--- src/rtl/hazard_ctrl_pkg.sv ---
// Shared types and helpers for the hazard controller: shadow-slot layout, forwarding
// encodings and the slot match / stall / forward-select rules.
package hazard_ctrl_pkg;

  localparam int unsigned TW = 3;

  localparam logic [1:0] FWD_RF = 2'd0;
  localparam logic [1:0] FWD_E  = 2'd1;
  localparam logic [1:0] FWD_M  = 2'd2;
  localparam logic [1:0] FWD_W  = 2'd3;

  localparam logic [TW-1:0] TUSE_NONE = TW'(7);

  typedef struct packed {
    logic [4:0]    wa;
    logic          we;
    logic [TW-1:0] tnew;
  } slot_t;

  function automatic logic [TW-1:0] sat_dec(logic [TW-1:0] x);
    return (x == '0) ? '0 : x - TW'(1);
  endfunction

  // Register 0 is hardwired, so it never matches a producer.
  function automatic logic slot_match(slot_t s, logic [4:0] src);
    return s.we && (s.wa == src) && (src != 5'd0);
  endfunction

  function automatic logic data_stall(slot_t e, slot_t m, logic [4:0] src, logic [TW-1:0] tuse);
    return (slot_match(e, src) && (e.tnew > tuse)) || (slot_match(m, src) && (m.tnew > tuse));
  endfunction

  function automatic logic [1:0] fwd_d_sel(slot_t e, slot_t m, slot_t w, logic [4:0] src);
    if (slot_match(e, src) && (e.tnew == '0)) return FWD_E;
    else if (slot_match(m, src))              return FWD_M;
    else if (slot_match(w, src))              return FWD_W;
    else                                      return FWD_RF;
  endfunction

  function automatic logic [1:0] fwd_e_sel(slot_t m, slot_t w, logic [4:0] src);
    if (slot_match(m, src))      return FWD_M;
    else if (slot_match(w, src)) return FWD_W;
    else                         return FWD_RF;
  endfunction

endpackage

--- src/rtl/hazard_ctrl_if.sv ---
// Pipeline-side view of the hazard controller: D/E register reports in, stall and
// forwarding selects out.
interface hazard_ctrl_if;
  import hazard_ctrl_pkg::*;

  logic [4:0]    regRA1_D;
  logic [4:0]    regRA2_D;
  logic [TW-1:0] Tuse1_D;
  logic [TW-1:0] Tuse2_D;
  logic          mdUse_D;
  logic [4:0]    regRA1_E;
  logic [4:0]    regRA2_E;
  logic [4:0]    regWA_E;
  logic          regWE_E;
  logic [TW-1:0] Tnew_E;
  logic          mdStart_E;
  logic          mdDiv_E;
  logic          stall;
  logic          flush_E;
  logic [1:0]    fwdD1;
  logic [1:0]    fwdD2;
  logic [1:0]    fwdE1;
  logic [1:0]    fwdE2;
  logic          mdBusy;

  modport master (
    output regRA1_D, regRA2_D, Tuse1_D, Tuse2_D, mdUse_D,
    output regRA1_E, regRA2_E, regWA_E, regWE_E, Tnew_E, mdStart_E, mdDiv_E,
    input  stall, flush_E, fwdD1, fwdD2, fwdE1, fwdE2, mdBusy
  );

  modport slave (
    input  regRA1_D, regRA2_D, Tuse1_D, Tuse2_D, mdUse_D,
    input  regRA1_E, regRA2_E, regWA_E, regWE_E, Tnew_E, mdStart_E, mdDiv_E,
    output stall, flush_E, fwdD1, fwdD2, fwdE1, fwdE2, mdBusy
  );

endinterface

--- src/rtl/md_busy_counter.sv ---
// HI/LO busy window: loads a mult/div latency on start and counts down to idle.
module md_busy_counter #(
  parameter int unsigned MULT_CYCLES = 5,
  parameter int unsigned DIV_CYCLES  = 10
) (
  input  logic clk,
  input  logic reset,
  input  logic start,
  input  logic isDiv,
  output logic busy
);

  localparam int unsigned MaxCycles = (DIV_CYCLES > MULT_CYCLES) ? DIV_CYCLES : MULT_CYCLES;
  localparam int unsigned CntW      = $clog2(MaxCycles + 1);

  logic [CntW-1:0] cnt_q, cnt_d;

  // A start while still counting reloads rather than extends.
  always_comb begin
    cnt_d = cnt_q;
    if (start) begin
      cnt_d = isDiv ? CntW'(DIV_CYCLES) : CntW'(MULT_CYCLES);
    end else if (cnt_q != '0) begin
      cnt_d = cnt_q - CntW'(1);
    end
  end

  always_ff @(posedge clk) begin
    if (reset) begin
      cnt_q <= '0;
    end else begin
      cnt_q <= cnt_d;
    end
  end

  assign busy = start || (cnt_q != '0);

endmodule

--- src/rtl/hazard_ctrl.sv ---
// Stall, flush and forwarding control for the D/E stages, using shadow copies of the
// M and W destination slots derived from E's report.
module hazard_ctrl
  import hazard_ctrl_pkg::*;
#(
  parameter int unsigned MULT_CYCLES = 5,
  parameter int unsigned DIV_CYCLES  = 10
) (
  input logic          clk,
  input logic          reset,
  hazard_ctrl_if.slave hz
);

  slot_t e_slot, m_q, w_q;
  logic  md_busy;
  logic  stall_d1, stall_d2, stall_md, stall_any;

  assign e_slot = '{wa: hz.regWA_E, we: hz.regWE_E, tnew: hz.Tnew_E};

  // E/M/W always advance; a bubble in E simply arrives here with we=0.
  always_ff @(posedge clk) begin
    if (reset) begin
      m_q <= '0;
      w_q <= '0;
    end else begin
      m_q <= '{wa: e_slot.wa, we: e_slot.we, tnew: sat_dec(e_slot.tnew)};
      w_q <= '{wa: m_q.wa, we: m_q.we, tnew: sat_dec(m_q.tnew)};
    end
  end

  md_busy_counter #(
    .MULT_CYCLES (MULT_CYCLES),
    .DIV_CYCLES  (DIV_CYCLES)
  ) u_md_busy (
    .clk   (clk),
    .reset (reset),
    .start (hz.mdStart_E),
    .isDiv (hz.mdDiv_E),
    .busy  (md_busy)
  );

  assign stall_d1  = data_stall(e_slot, m_q, hz.regRA1_D, hz.Tuse1_D);
  assign stall_d2  = data_stall(e_slot, m_q, hz.regRA2_D, hz.Tuse2_D);
  assign stall_md  = hz.mdUse_D && md_busy;
  assign stall_any = stall_d1 || stall_d2 || stall_md;

  assign hz.stall   = stall_any;
  assign hz.flush_E = stall_any;
  assign hz.mdBusy  = md_busy;
  assign hz.fwdD1   = fwd_d_sel(e_slot, m_q, w_q, hz.regRA1_D);
  assign hz.fwdD2   = fwd_d_sel(e_slot, m_q, w_q, hz.regRA2_D);
  assign hz.fwdE1   = fwd_e_sel(m_q, w_q, hz.regRA1_E);
  assign hz.fwdE2   = fwd_e_sel(m_q, w_q, hz.regRA2_E);

  // E must never be handed a value its producer has not computed yet.
  logic e_reads_unready;
  always_comb begin
    e_reads_unready = 1'b0;
    if ((slot_match(m_q, hz.regRA1_E) && (m_q.tnew != '0)) ||
        (slot_match(m_q, hz.regRA2_E) && (m_q.tnew != '0)) ||
        (slot_match(w_q, hz.regRA1_E) && (w_q.tnew != '0)) ||
        (slot_match(w_q, hz.regRA2_E) && (w_q.tnew != '0))) begin
      e_reads_unready = 1'b1;
    end
  end

  always_ff @(posedge clk) begin
    if (!reset) begin
      assert (!e_reads_unready);
    end
  end

endmodule
--- src/flat_wrapper.sv ---
// flat-port wrapper written by rule: the top's interface ports become plain ports
module hazard_ctrl_flat import hazard_ctrl_pkg::*;
#(
  parameter int unsigned MULT_CYCLES = 5,
  parameter int unsigned DIV_CYCLES  = 10
)
  (clk, reset, hz_regRA1_D, hz_regRA2_D, hz_Tuse1_D, hz_Tuse2_D, hz_mdUse_D, hz_regRA1_E, hz_regRA2_E, hz_regWA_E, hz_regWE_E, hz_Tnew_E, hz_mdStart_E, hz_mdDiv_E, hz_stall, hz_flush_E, hz_fwdD1, hz_fwdD2, hz_fwdE1, hz_fwdE2, hz_mdBusy);
  hazard_ctrl_if hz_i ();
  input logic clk;
  input logic reset;
  input wire logic [$bits(hz_i.regRA1_D)-1:0] hz_regRA1_D;
  input wire logic [$bits(hz_i.regRA2_D)-1:0] hz_regRA2_D;
  input wire logic [$bits(hz_i.Tuse1_D)-1:0] hz_Tuse1_D;
  input wire logic [$bits(hz_i.Tuse2_D)-1:0] hz_Tuse2_D;
  input wire logic [$bits(hz_i.mdUse_D)-1:0] hz_mdUse_D;
  input wire logic [$bits(hz_i.regRA1_E)-1:0] hz_regRA1_E;
  input wire logic [$bits(hz_i.regRA2_E)-1:0] hz_regRA2_E;
  input wire logic [$bits(hz_i.regWA_E)-1:0] hz_regWA_E;
  input wire logic [$bits(hz_i.regWE_E)-1:0] hz_regWE_E;
  input wire logic [$bits(hz_i.Tnew_E)-1:0] hz_Tnew_E;
  input wire logic [$bits(hz_i.mdStart_E)-1:0] hz_mdStart_E;
  input wire logic [$bits(hz_i.mdDiv_E)-1:0] hz_mdDiv_E;
  output wire logic [$bits(hz_i.stall)-1:0] hz_stall;
  output wire logic [$bits(hz_i.flush_E)-1:0] hz_flush_E;
  output wire logic [$bits(hz_i.fwdD1)-1:0] hz_fwdD1;
  output wire logic [$bits(hz_i.fwdD2)-1:0] hz_fwdD2;
  output wire logic [$bits(hz_i.fwdE1)-1:0] hz_fwdE1;
  output wire logic [$bits(hz_i.fwdE2)-1:0] hz_fwdE2;
  output wire logic [$bits(hz_i.mdBusy)-1:0] hz_mdBusy;
  assign hz_i.regRA1_D = hz_regRA1_D;
  assign hz_i.regRA2_D = hz_regRA2_D;
  assign hz_i.Tuse1_D = hz_Tuse1_D;
  assign hz_i.Tuse2_D = hz_Tuse2_D;
  assign hz_i.mdUse_D = hz_mdUse_D;
  assign hz_i.regRA1_E = hz_regRA1_E;
  assign hz_i.regRA2_E = hz_regRA2_E;
  assign hz_i.regWA_E = hz_regWA_E;
  assign hz_i.regWE_E = hz_regWE_E;
  assign hz_i.Tnew_E = hz_Tnew_E;
  assign hz_i.mdStart_E = hz_mdStart_E;
  assign hz_i.mdDiv_E = hz_mdDiv_E;
  assign hz_stall = hz_i.stall;
  assign hz_flush_E = hz_i.flush_E;
  assign hz_fwdD1 = hz_i.fwdD1;
  assign hz_fwdD2 = hz_i.fwdD2;
  assign hz_fwdE1 = hz_i.fwdE1;
  assign hz_fwdE2 = hz_i.fwdE2;
  assign hz_mdBusy = hz_i.mdBusy;
  hazard_ctrl #(.MULT_CYCLES(MULT_CYCLES), .DIV_CYCLES(DIV_CYCLES)) u_core (.clk(clk), .reset(reset), .hz(hz_i));
endmodule
--- config.mk ---
export PLATFORM = ihp-sg13g2
export DESIGN_NAME = hazard_ctrl_flat
export DESIGN_NICKNAME = d
export VERILOG_FILES = /design/src/rtl/hazard_ctrl_pkg.sv /design/src/rtl/hazard_ctrl_if.sv /design/src/rtl/md_busy_counter.sv /design/src/rtl/hazard_ctrl.sv /design/src/flat_wrapper.sv
export SDC_FILE = /design/constraint.sdc
export NUM_CORES = 1
export LEC_CHECK = 0
export BUFFER_PORTS_ARGS = -buffer_cell sg13g2_buf_2
export CORE_ASPECT_RATIO = 0.7
export CORE_MARGIN = 18
export CORE_UTILIZATION = 48
export DETAILED_ROUTE_END_ITERATION = 10
export PLACE_DENSITY = 0.87
export SKIP_CTS_REPAIR_TIMING = 1
export SYNTH_ARGS = -nofsm -noshare
export SYNTH_HDL_FRONTEND = slang
export SYNTH_SLANG_ARGS = --single-unit
export TNS_END_PERCENT = 1
--- constraint.sdc ---
create_clock -name clk -period 0.8 [get_ports clk]
set_input_delay 0 -clock clk [delete_from_list [all_inputs] [get_ports clk]]
set_output_delay 0 -clock clk [all_outputs]
set_load 0.05 [all_outputs]
## Word-level counts from Yosys, hierarchy flattened

Index checks and enable logic that the tools add are counted.

- Register bits after elaboration: 19
- Bits of input ports: 40
- Logic and storage cells: 75
- Output and inout port bits: 11

- $add $sub $neg: 2
- Mux-type cells: 13
- Reductions and logical operators: 40
- Equality and inequality tests: 10
- $lt $le $gt $ge: 4

Operators by type and width:

| cell | number |
|---|---|
| 5-bit == test | 10 |
| 1-bit logical AND | 27 |
| 2-bit 2-to-1 mux | 10 |
| 5-bit nonzero test | 4 |
| 3-bit > comparator | 4 |
| 4-bit 2-to-1 mux | 3 |
| 1-bit logical OR | 5 |
| 4-bit nonzero test | 1 |
| 4-bit by 1-bit subtractor with 4-bit output, second input constant | 1 |
| 3-bit logical NOT | 1 |
| 3-bit by 1-bit subtractor with 3-bit output, second input constant | 1 |
| 2-bit nonzero test | 1 |
| 2-bit OR reduction | 1 |

## Logic depth before layout (Yosys ltp)

Gate-level depths: netlist (run 1).

- Word-level depth: 7
- Gate-level depth with buffers: 6
- Gate-level depth less buffers: 5

## Cells and area by module

From an unflattened synthesis (run 1), not the netlist that was laid out.

- Cell total of the unflattened synthesis: 179
- Area total of the unflattened synthesis: 2759.5 um^2

By module, submodules not included:

| module | instances | cells each | sequential area each (um^2) | area each (um^2) |
|---|---|---|---|---|
| hazard_ctrl | 1 | 158 | 734.8 | 2385.7 |
| md_busy_counter | 1 | 21 | 196.0 | 373.8 |

## Worst setup path after synthesis (run 1)

OpenSTA, ideal clock, no wires.

- Kind: register to output
- From: register u_core.u_md_busy.cnt_q[0]
- To: output hz_stall
- Slack: -0.723 ns
- Stages on the path, launching flop included: 6
- Buffers on the path: 1
- Data required time: 0.800 ns
- Data arrival time: 1.523 ns
- Path through: dfrbpq_1 or2_1 or4_1 a22oi_1 nand4_1 buf_1

- Cells in the longest elaborated chain, start to end: 4

Ends and longest elaborated chain:

| what | RTL line | RTL |
|---|---|---|
| start: declaration | md_busy_counter.sv:16 | `logic [CntW-1:0] cnt_q, cnt_d;` |
| start signal: assignment | md_busy_counter.sv:32 | `cnt_q <= cnt_d;` |
| 4-bit nonzero test | md_busy_counter.sv:36 | `assign busy = start \|\| (cnt_q != '0);` |
| 1-bit logical OR | md_busy_counter.sv:36 |  |
| net hz_mdBusy | flat_wrapper.sv:29 | `output wire logic [$bits(hz_i.mdBusy)-1:0] hz_mdBusy;` |
| 1-bit logical AND | hazard_ctrl.sv:44 | `assign stall_md = hz.mdUse_D && md_busy;` |
| 1-bit logical OR | hazard_ctrl.sv:45 | `assign stall_any = stall_d1 \|\| stall_d2 \|\| stall_md;` |
| end: declaration | flat_wrapper.sv:23 | `output wire logic [$bits(hz_i.stall)-1:0] hz_stall;` |

The timed path passes the listed nets, and every way through them passes these cells.

## Worst setup path after layout (run 1)

- From: register u_core.m_q[5] (netlist name)
- To: output hz_fwdD1[1]

- Cells in the longest elaborated chain, start to end: 5

Ends and longest elaborated chain:

| what | RTL line | RTL |
|---|---|---|
| start: declaration | hazard_ctrl.sv:14 | `slot_t e_slot, m_q, w_q;` |
| start signal: assignment | hazard_ctrl.sv:26 | `m_q <= '{wa: e_slot.wa, we: e_slot.we, tnew: sat_dec(e_slot.tnew)};` |
| 5-bit == test | hazard_ctrl_pkg.sv:26 | `return s.we && (s.wa == src) && (src != 5'd0);` |
| 1-bit logical AND (2 in a row) | hazard_ctrl_pkg.sv:26 |  |
| 2-bit 2-to-1 mux | hazard_ctrl_pkg.sv:35 | `else if (slot_match(m, src)) return FWD_M;` |
| 2-bit 2-to-1 mux | hazard_ctrl_pkg.sv:34 | `if (slot_match(e, src) && (e.tnew == '0)) return FWD_E;` |
| end: declaration | flat_wrapper.sv:25 | `output wire logic [$bits(hz_i.fwdD1)-1:0] hz_fwdD1;` |

No other way between the ends.

==> results.md, run 1 <==
- TritonCTS clock tree: done
- Fin worst setup slack: -0.385 ns
- Hold_sp: reset
- Placement Cell Area: roughly 3700 um2
- Worst-path maximum fanout: 3
- Final min period: 1.18 ns
- R2r setup slk: 0.01 ns
- Die H: 99.3 um
- RR Startpoint: u_core.u_md_busy.cnt_q[0]
- Headroom to the max-slew limit: 0.865
- DR iter-0 viols: 101
- Fmax: about 840 MHz
- Fin crit share: 1.48
- Final wirelength: around 6800 um
- Post-synth cell types: 24
- N_taps: 0
- Worst path arrival time: 1.18 ns
- Crit path kind: reg2out
- HP Class: in2reg
- WL Metal3: 2950 um
- Core Area: about 5400 um2
- Leak pwr: 118 nW
- Cts bufs inserted: 5
- Initial antenna violation count: 0
- Synth Instances: ~180
- DRT Pass-1 Iters: 4
- Clock Latency Late Sink: 0.19 ns
- DRT antenna net count: 0
- Endpoints failing setup: 11
- Drt wl/cell: 22.4 um
- Crit path capture type: primary output
- Sinks on Clock Net: 19
- Die extent in x: 126 um
- Via count: 1582
- Power Dens Cells: 591 nW/um2
- Min Hold Slack: -0.00349 ns
- Largest net degree at the start of global routing: 9
- Vias in the first global route: 1717
- Row Count: 16
- Critical Path Source: u_core.m_q[5]
- Synthesis Warnings: 1
- Mapped Area: 2750 um2
- Fin. max-slew vios: 0
- H-tree lvl count: 2
- Final hold viol count: 2
- Syn-to-layout area delta: 44.6%
- DP Wirelength: 5650 um
- Metal4 wire length: about 100 um
- CTS clk-pin slew, worst paths: 0.04 ns
- Share of layout cells above drive strength 1: 0.285
- Worst-Margin Slew: 0.338 ns
- Finished Cell Area: 3980 um2
- CP startpoint kind: flip-flop
- Diodes inserted: 0
- Starting density of the core: 0.506
- #FFs+latches synth: 19
- Critical path capture point: hz_fwdD1[1]
- Port bufs: 50
- Residual DRC: 0
- Max VDD drop: between 4000 and 5000 uV
- Unrepaired setup endpoints after global routing: true
- I/O pins: 51
- CTS Buffer Depth: 2
- Gr ovfl total: 0
- Worst R2R Path Depth: 5
- Average cell area after synthesis: 15.2 um2
- Final nets: 343
- Final design utilization: 0.732
- Setup Skew: roughly 0.0045 ns
- Reg2reg end: u_core.u_md_busy.cnt_q[2]
- GPL Wtd Cong: 0.513
- WP data required: roughly 0.80 ns
- Metal2 wire length: 3700 um
- Total negative slack: -3.52 ns
- Max_cap viols: 0
- DIE AREA: 12600 um2
- GRT Total Usage: 0.0767
- Failing checks: negative hold slack, negative setup slack
- Max-fanout violation count: 0
- Global-route wire length before repair: 10700 um
- Status: complete, but fails checks
- Via-per-instance ratio: 5.24
- Post-Place Setup Slack: -0.211 ns
- Clock root buffer: buf_4
- Sequential area share after synthesis: 0.339
[where the power goes]
| group | switching [mW] | internal, mW |
|---|---|---|
| clock network | 0.230 | 0.234 |
| registers | 0.0244 | 1.34 |
| logic | 0.254 | 0.264 |
[metrics by stage]
step	power, mW	cells
global placement	1.84	293
finish	2.35	302
floorplan	1.63	199
global route	2.43	302
detailed placement	1.86	293
CTS	2.31	299
[final cells by class]
type                       count  area, um2
sequential                    19        943
multi-input combinational    149       1750
fill                         256       1450
inverter                       9       49.0
clock inverter                 1       5.44
clock buffer                   5       72.6
tie                           19        138
timing repair buffer         100       1010
[per-layer routing]
metal   global-route usage  up-vias  share of wire
Metal2               0.194      690           0.55
Metal4                   0        0          0.015
Metal1                   -      867              -
Metal5                   0        -              0
Metal3               0.123       25           0.44
[Yosys cell counts]
master    instances  area [um2]
or4_1             2        29.0
nor2_1            8        58.1
nor3_1            6        54.4
o21ai_1           8        72.6
dfrbpq_1         19         931
xor2_1           28         406
tiehi             1        7.26
xnor2_1          22         319
inv_1             9        49.0
nor2b_1          20         181
buf_1             3        21.8
a21oi_1           4        36.3
nor4_1            7        76.2
nand4_1          11         120
and2_1            2        18.1
nor2b_2           2        25.4
nand2_1           9        65.3
a21o_1            1        12.7
a22oi_1           6        65.1
or2_1             2        18.1
nor4_2            5         109
or4_2             1        16.3
a221oi_1          2        29.0
nand2b_1          3        27.2
[cell usage in the layout, fill, tap and decap left out, drive strengths merged]
master,netlist,routed
a221oi,2,2
and2,2,2
a22oi,6,6
nand2b,3,3
nor2,8,8
xor2,28,28
nand2,9,9
nand4,11,11
dfrbpq,19,19
a21o,1,1
nor3,6,6
o21ai,8,8
inv,9,10
buf,3,102
nor4,12,12
nor2b,22,22
a21oi,4,4
or4,3,3
tiehi,1,19
xnor2,22,22
dlygate4sd3,0,3
or2,2,2
[logic make-up (layout without fill, tap and decap cells)]
family,after synthesis,count (layout),share of synthesized area
and+or+nand+nor,78,78,0.290
xor gates and xnor gates,50,50,0.264
AOI/OAI and AO/OA,21,21,0.0785
DFF,19,19,0.339
buffers and inverters,12,115,0.0257
other,1,19,0.00264
[registers in the layout, indices dropped and copies added, names as in the netlist]
| register | cells |
|---|---|
| u_core.w_q | 6 |
| u_core.u_md_busy.cnt_q | 4 |
| u_core.m_q | 9 |
[worst max-delay path, stage by stage, from the launching register on]
cell,delay (ns)
dfrbpq_1,0.20
xnor2_1,0.09
nand4_1,0.15
nor4_2,0.24
inv_1,0.07
a22oi_1,0.13
buf_8,0.13
[how the worst min path moves through the flow]
stage | slack (ns) | end | depth (start not counted)
detailed placement | 0.18 | u_core.m_q[3] | 2
global route | 0.009 | u_core.u_md_busy.cnt_q[1] | 2
global placement | 0.17 | u_core.m_q[3] | 2
CTS | -0.02 | u_core.m_q[3] | 2
floorplan | 0.06 | u_core.m_q[0] | 1
finish | -0.003 | u_core.u_md_busy.cnt_q[3] | 2
Power figures use the tool's default switching activity.
==> inputs of run 2 (changes only) <==
--- a/config.mk
+++ b/config.mk
@@ -5,12 +5,14 @@
 export SDC_FILE = /design/constraint.sdc
 export NUM_CORES = 1
 export LEC_CHECK = 0
+export ABC_AREA = 1
 export BUFFER_PORTS_ARGS = -buffer_cell sg13g2_buf_2
 export CORE_ASPECT_RATIO = 0.7
 export CORE_MARGIN = 18
-export CORE_UTILIZATION = 48
+export CORE_UTILIZATION = 49
 export DETAILED_ROUTE_END_ITERATION = 10
 export PLACE_DENSITY = 0.87
+export SETUP_SLACK_MARGIN = 0.1
 export SKIP_CTS_REPAIR_TIMING = 1
 export SYNTH_ARGS = -nofsm -noshare
 export SYNTH_HDL_FRONTEND = slang
==> run 2 against run 1 <==
  * The run ends with negative setup slack unresolved
  * Cell count up 29%
  * Die area up 6.6%
  * Clock power down 2%
  * Design area up 11%
  * Synthesized cell count up 49%
  * Sequential share of layout area down 2.2 points
==> results.md, run 2 <==
- N_taps: 0 (unchanged)
- Clock Latency Late Sink: 0.19 ns (about the same)
- Die extent in x: 131 um (+3.4%)
- Worst-Margin Slew: 0.230 ns (-0.108 ns)
- Share of layout cells above drive strength 1: 0.246 (-0.0386)
- Row Count: 17 (+1)
- Cts bufs inserted: 5 (unchanged)
- DP Wirelength: 6570 um (+16%)
- Sequential area share after synthesis: 0.302 (-0.0367)
- Diodes inserted: 0 (unchanged)
- Via-per-instance ratio: 5.15 (-1.8%)
- Headroom to the max-slew limit: 0.908 (+0.0430)
- H-tree lvl count: 2 (unchanged)
- Initial antenna violation count: 0 (unchanged)
- Final design utilization: 0.727 (-0.00490)
- Storage cell area: 951 um2 (+0.77%)
- Top FF cell, synth: dfrbpq_1
- Gr ovfl total: 0 (unchanged)
- Yosys top cell by area: dfrbpq_1
- Most frequent cells in the layout: 50 x nand2_1, 43 x buf_2, 42 x nor2_1
- DRT Pass-1 Iters: 4 (unchanged)
- Final wirelength: 8090 um (+20%)
- GRT Total Usage: 0.0797 (+0.00302)
- Endpoints failing setup: 13 (+2)
- Global-route wire length before repair: 12000 um (+12%)
- I/O pins: 51 (unchanged)
- Leak pwr: 135 nW (+15%)
- DRT antenna net count: 0 (unchanged)
- Unrepaired setup endpoints after global routing: true
- Vias in the first global route: 1942 (+13%)
- Average cell area after synthesis: 11.4 um2 (-25%)
- R2r setup slk: -0.12 ns (-0.13 ns)
- Metal2 GRT Util: 0.205 (+0.0110)
- Worst-path maximum fanout: 4 (+1)
- Grt peak-use layer: Metal2
- CP startpoint kind: flip-flop
- Synth Instances: 270 (+49%)
- Max-fanout violation count: 0 (unchanged)
- TritonCTS clock tree: done
- Crit path kind: reg2out
- Starting density of the core: 0.507 (+0.000965)
- Clock root buffer: buf_4
- Worst path arrival time: 1.08 ns (-0.10 ns)
- Failing checks: negative setup slack
- Post-synth cell types: 21 (-13%)
- HP Class: in2reg
- Final min period: 1.08 ns (-0.103 ns)
- Synthesis Warnings: 1 (unchanged)
- Area share of the largest cell type after synthesis: 0.302 (-0.0367)
- Most frequent cell after synthesis: nand2_1
- Metal3 GRT Util: 0.125 (+0.00166)
- DIE AREA: 13400 um2 (+6.6%)
- Residual DRC: 0 (unchanged)
- Fin worst setup slack: -0.282 ns (+0.103 ns)
- GR Layer Usage Metal4: 0 (unchanged)
- Via count: 2007 (+27%)
- Power Dens Cells: 552 nW/um2 (-6.5%)
- Area occupied by multi-input gates: 1990 um2 (+14%)
- Drt wl/cell: 20.8 um (-7.2%)
- Hold_sp: hz_Tnew_E[0]
- Critical Path Source: u_core.w_q[3]
- Syn-to-layout area delta: 43.4%
- Fmax: 924 MHz (+9.5%)
- Max_cap viols: 0 (unchanged)
- Largest cells by area after synthesis: dfrbpq_1 30%, nand2_1 13%, xnor2_1 12%, nor2_1 12%, inv_1 6.7%
- WP data required: 0.80 ns (about the same)
- Final nets: 431 (+26%)
- Mapped Area: 3080 um2 (+12%)
- Fillers: 298 (+16%)
- Die H: 102 um (+3.1%)
- CTS clk-pin slew, worst paths: 0.04 ns (about the same)
- Core Area: 6080 um2 (+12%)
- Largest net degree at the start of global routing: 8 (-1)
- Status: complete, but fails checks
- Top cells by count, synth: 55 x nand2_1, 49 x nor2_1, 38 x inv_1, 26 x xnor2_1, 19 x dfrbpq_1
- Top reg by flops: u_core.m_q
- Total negative slack: -2.77 ns (+0.753 ns)
- Placement Cell Area: 3970 um2 (+6.3%)
- Top Registers: u_core.m_q x9, u_core.w_q x6, u_core.u_md_busy.cnt_q x4
- Port bufs: 50 (unchanged)
- Largest register FFs: 9 (unchanged)
- Post-Place Setup Slack: -0.130 ns (+0.0802 ns)
- #FFs+latches synth: 19 (unchanged)
- RR Startpoint: u_core.u_md_busy.cnt_q[2]
- DR iter-0 viols: 138 (+37%)
- Max VDD drop: 9540 uV (+98%)
- CTS Buffer Depth: 2 (unchanged)
- Crit path capture type: primary output
- Final hold viol count: 0 (-2)
- GPL Wtd Cong: 0.511 (-0.43%)
- Finished Cell Area: 4420 um2 (+11%)
- Fin crit share: 1.35 (-0.129)
- Most common cell after layout, fill and taps aside: nand2_1
- Fin. max-slew vios: 0 (unchanged)
- Sinks on Clock Net: 19 (unchanged)
- Setup Skew: 0.00267 ns (-0.00182 ns)
-- run 2: cell count changes after synthesis, sizes merged, moves of 3 or more --
| cell | delta |
|---|---|
| nand2 | +46 |
| nor2 | +41 |
| inv | +29 |
| xor2 | -26 |
| a21oi | +12 |
| nand3 | +12 |
| nor4 | -11 |
| nor2b | -10 |
| nand4 | -7 |
| xnor2 | +4 |
| and3 | +3 |
| or4 | -3 |
-- run 2: cells by family after synthesis --
group,count (synthesis),synth area share
AND/OR/NAND/NOR,151,0.397
buffers and inverters,40,0.0718
AO/OA/AOI/OAI,31,0.0953
XOR/XNOR,28,0.132
flip-flops,19,0.302
other,1,0.00235
-- run 2: metrics by stage --
step	hold slack, ns	std cells	power, mW
final	0.00349	390	2.44
after detailed placement	0.143	376	1.91
after global placement	0.141	376	1.89
after floorplan	0.0527	288	1.68
after CTS	-0.0621	382	2.36
after global routing	0.00235	390	2.56
-- run 2: worst paths after layout --
check / to / cells after the start
setup / recovery: hz_fwdE2[0] / 7
hold / removal: u_core.m_q[1] / 3
setup reg to reg: u_core.u_md_busy.cnt_q[1] / 7
hold reg to reg: u_core.u_md_busy.cnt_q[3] / 2
-- run 2: where the power goes --
| group | internal (mW) | switching [mW] |
|---|---|---|
| registers | 1.35 | 0.0315 |
| logic | 0.279 | 0.323 |
| clock network | 0.233 | 0.221 |
| total | 1.87 | 0.576 |
-- run 2: worst max-delay path, stage by stage, from the launching register on --
cell	delay [ns]
dfrbpq_2	0.21
inv_4	0.04
buf_1	0.07
a21oi_2	0.05
and3_1	0.13
nand4_1	0.14
nor2b_1	0.13
buf_8	0.12
-- run 2: per-layer routing --
layer	vias to the layer above	routed length, um
Metal1	1086	-
Metal2	863	4320
Metal3	58	3460
Metal4	0	306
Metal5	-	0
-- run 2: layout make-up --
| type | instances | area share |
|---|---|---|
| clock buffer | 5 | 0.0164 |
| clock inverter | 1 | 0.00123 |
| inverter | 38 | 0.0501 |
| multi-input combinational | 210 | 0.451 |
| sequential | 19 | 0.215 |
| tie | 19 | 0.0312 |
| timing repair buffer | 98 | 0.235 |
==> inputs of run 3 (changes only) <==
==> constraint.sdc (replaced) <==
create_clock -name clk -period 0.9 [get_ports clk]
set_input_delay 0 -clock clk [delete_from_list [all_inputs] [get_ports clk]]
set_output_delay 0 -clock clk [all_outputs]
set_load 0.05 [all_outputs]
==> run 3 against run 2 <==
  * The flow still finishes with violations (negative setup slack)
  * Via count fell by 3.6%
  * Worst setup slack improved by 0.085 ns
  * Cell count fell by 5.9%
  * Sequential share of layout area rose by 1.2 points
  * Clock power fell by 12%
  * Combinational power fell by 18%
  * Largest cell class unchanged
  * Largest power group unchanged
==> results.md, run 3 (synthesis gave the netlist of run 2 again) <==
- Final design utilization: 0.686 (-0.0409)
- Total negative slack: -1.57 ns (+1.20 ns)
- Headroom to the max-slew limit: 0.919 (+0.0111)
- Starting density of the core: 0.507 (unchanged)
- Status: complete, but fails checks
- Largest net degree at the start of global routing: 9 (+1)
- Largest register FFs: 9 (unchanged)
- CTS clk-pin slew, worst paths: 0.04 ns (about the same)
- Placement Cell Area: 3810 um2 (-3.9%)
- CP top delay family: simple AND/OR/NAND/NOR gates
- Worst path arrival time: 1.10 ns (+0.02 ns)
- Crit-path cells: buf_8 > a21oi_2 > and3_1 > nand4_1 > nor2b_1 > buf_8
- Final wirelength: 7680 um (-5.1%)
- N_taps: 0 (unchanged)
- Worst-path maximum fanout: 5 (+1)
- Global-route wire length before repair: 11700 um (-2.3%)
- HP Class: in2reg
- Initial antenna violation count: 0 (unchanged)
- Most common cell after layout, fill and taps aside: nand2_1
- Leak pwr: 143 nW (+6.2%)
- Via count: 1934 (-3.6%)
- Max VDD drop: 9160 uV (-4.0%)
- Fmax: 912 MHz
- Crit path kind: reg2out
- Worst-Margin Slew: 0.203 ns (-0.0278 ns)
- RR Startpoint: u_core.u_md_busy.cnt_q[2]
- Crit path top cell by count: buf_8
- Fillers: 327 (+9.7%)
- Finished Cell Area: 4170 um2 (-5.6%)
- Fin. max-slew vios: 0 (unchanged)
- Worst Hold End: u_core.u_md_busy.cnt_q[3]
- Worst R2R Path Depth: 6 (-1)
- DIE AREA: 13400 um2 (unchanged)
- CTS Buffer Depth: 2 (unchanged)
- CP startpoint kind: flip-flop
- Clock root buffer: buf_4
- Syn-to-layout area delta: 35.3%
- Diodes inserted: 0 (unchanged)
- Area occupied by multi-input gates: 1960 um2 (-1.6%)
- Max stage delay cell, worst path: dfrbpq_2
- WP data required: 0.90 ns (+0.10 ns)
- TritonCTS clock tree: done
- Final hold viol count: 0 (unchanged)
- Most frequent cells in the layout: 53 x nand2_1, 47 x nor2_1, 46 x buf_2
- Final nets: 408 (-5.3%)
- Setup Skew: 0.00278 ns (+0.000116 ns)
- Via-per-instance ratio: 5.27 (+2.4%)
- Storage cell area: 949 um2 (-0.19%)
- DRT antenna net count: 0 (unchanged)
- Max-fanout violation count: 0 (unchanged)
- Share of layout cells above drive strength 1: 0.232 (-0.0145)
- Port bufs: 50 (unchanged)
- Fin worst setup slack: -0.197 ns (+0.0852 ns)
- Hold_sp: hz_mdDiv_E
- Top reg by flops: u_core.m_q
- Cts bufs inserted: 5 (unchanged)
- Core Area: 6080 um2 (unchanged)
- Residual DRC: 0 (unchanged)
- Failing checks: negative setup slack
- DRT Pass-1 Iters: 4 (unchanged)
- Die H: 102 um (unchanged)
- DP Wirelength: 6360 um (-3.2%)
- Final min period: 1.10 ns
- Row Count: 17 (unchanged)
- Worst path bufs/invs: 2 (-1)
- R2r setup slk: 0.04 ns (+0.16 ns)
- Crit path capture type: primary output
- Clock Latency Late Sink: 0.19 ns (about the same)
- I/O pins: 51 (unchanged)
- Unrepaired setup endpoints after global routing: true
- Top Registers: u_core.m_q x9, u_core.w_q x6, u_core.u_md_busy.cnt_q x4
- CP max stage delay: 0.21 ns (about the same)
- Endpoints failing setup: 10 (-3)
- Power Dens Cells: 510 nW/um2 (-7.7%)
- Vias in the first global route: 1906 (-1.9%)
- Drt wl/cell: 20.9 um (+0.83%)
- Fin crit share: 1.22
- GPL Wtd Cong: 0.498 (-2.5%)
- GRT Total Usage: 0.0765 (-0.00317)
- DR iter-0 viols: 139 (+0.72%)
- Gr ovfl total: 0 (unchanged)
- Post-Place Setup Slack: -0.0384 ns (+0.0919 ns)
- Die extent in x: 131 um (unchanged)
- H-tree lvl count: 2 (unchanged)
- WHS Path Cells: 3 (unchanged)
- Reg2reg end: u_core.u_md_busy.cnt_q[1]
- Sinks on Clock Net: 19 (unchanged)
- Max_cap viols: 0 (unchanged)
run 3: power breakdown:
| part | total, mW | internal [mW] | switching (mW) |
|---|---|---|---|
| logic | 0.496 | 0.225 | 0.270 |
| registers | 1.23 | 1.20 | 0.0269 |
| clock network | 0.402 | 0.207 | 0.195 |
run 3: worst max-delay path by stage:
stage                                    from           to  slack, ns  cells after the start
global placement                u_core.m_q[4]  hz_fwdE1[0]      -0.03                      8
global route                    u_core.w_q[8]  hz_fwdE1[1]      -0.28                      7
floorplan           u_core.u_md_busy.cnt_q[0]     hz_stall      -0.37                      7
CTS                             u_core.m_q[4]     hz_stall      -0.25                      9
detailed placement              u_core.m_q[4]     hz_stall      -0.04                      9
finish                          u_core.w_q[7]  hz_fwdE2[0]      -0.20                      6
run 3: routing by layer:
metal / share of wire / up-vias / track usage / wire length, um
Metal5: 0 / - / 0 / 0
Metal4: 0.050 / 0 / 0.00283 / 383
Metal3: 0.43 / 74 / 0.122 / 3270
Metal2: 0.52 / 823 / 0.191 / 4030
Metal1: - / 1037 / - / -
run 3: tightest hold or removal path, cell delays in order:
cell and delay [ns]:
buf_2 0.06, nand2_1 0.05, a21oi_1 0.06
run 3: stage by stage:
step | power (mW) | std cells | hold WS [ns]
3_3_place_gp | 1.65 | 355 | 0.141
4_1_cts | 2.07 | 361 | -0.0558
5_1_grt | 2.22 | 367 | -0.000218
3_5_place_dp | 1.67 | 355 | 0.142
6_report | 2.13 | 367 | 0.0129
2_1_floorplan | 1.49 | 288 | 0.0527
run 3: area by class of cell:
cell class                 count  area share
clock buffer                   5      0.0174
clock inverter                 1     0.00130
inverter                      38      0.0509
multi-input combinational    210       0.470
sequential                    19       0.227
tie                           19      0.0331
timing repair buffer          75       0.200
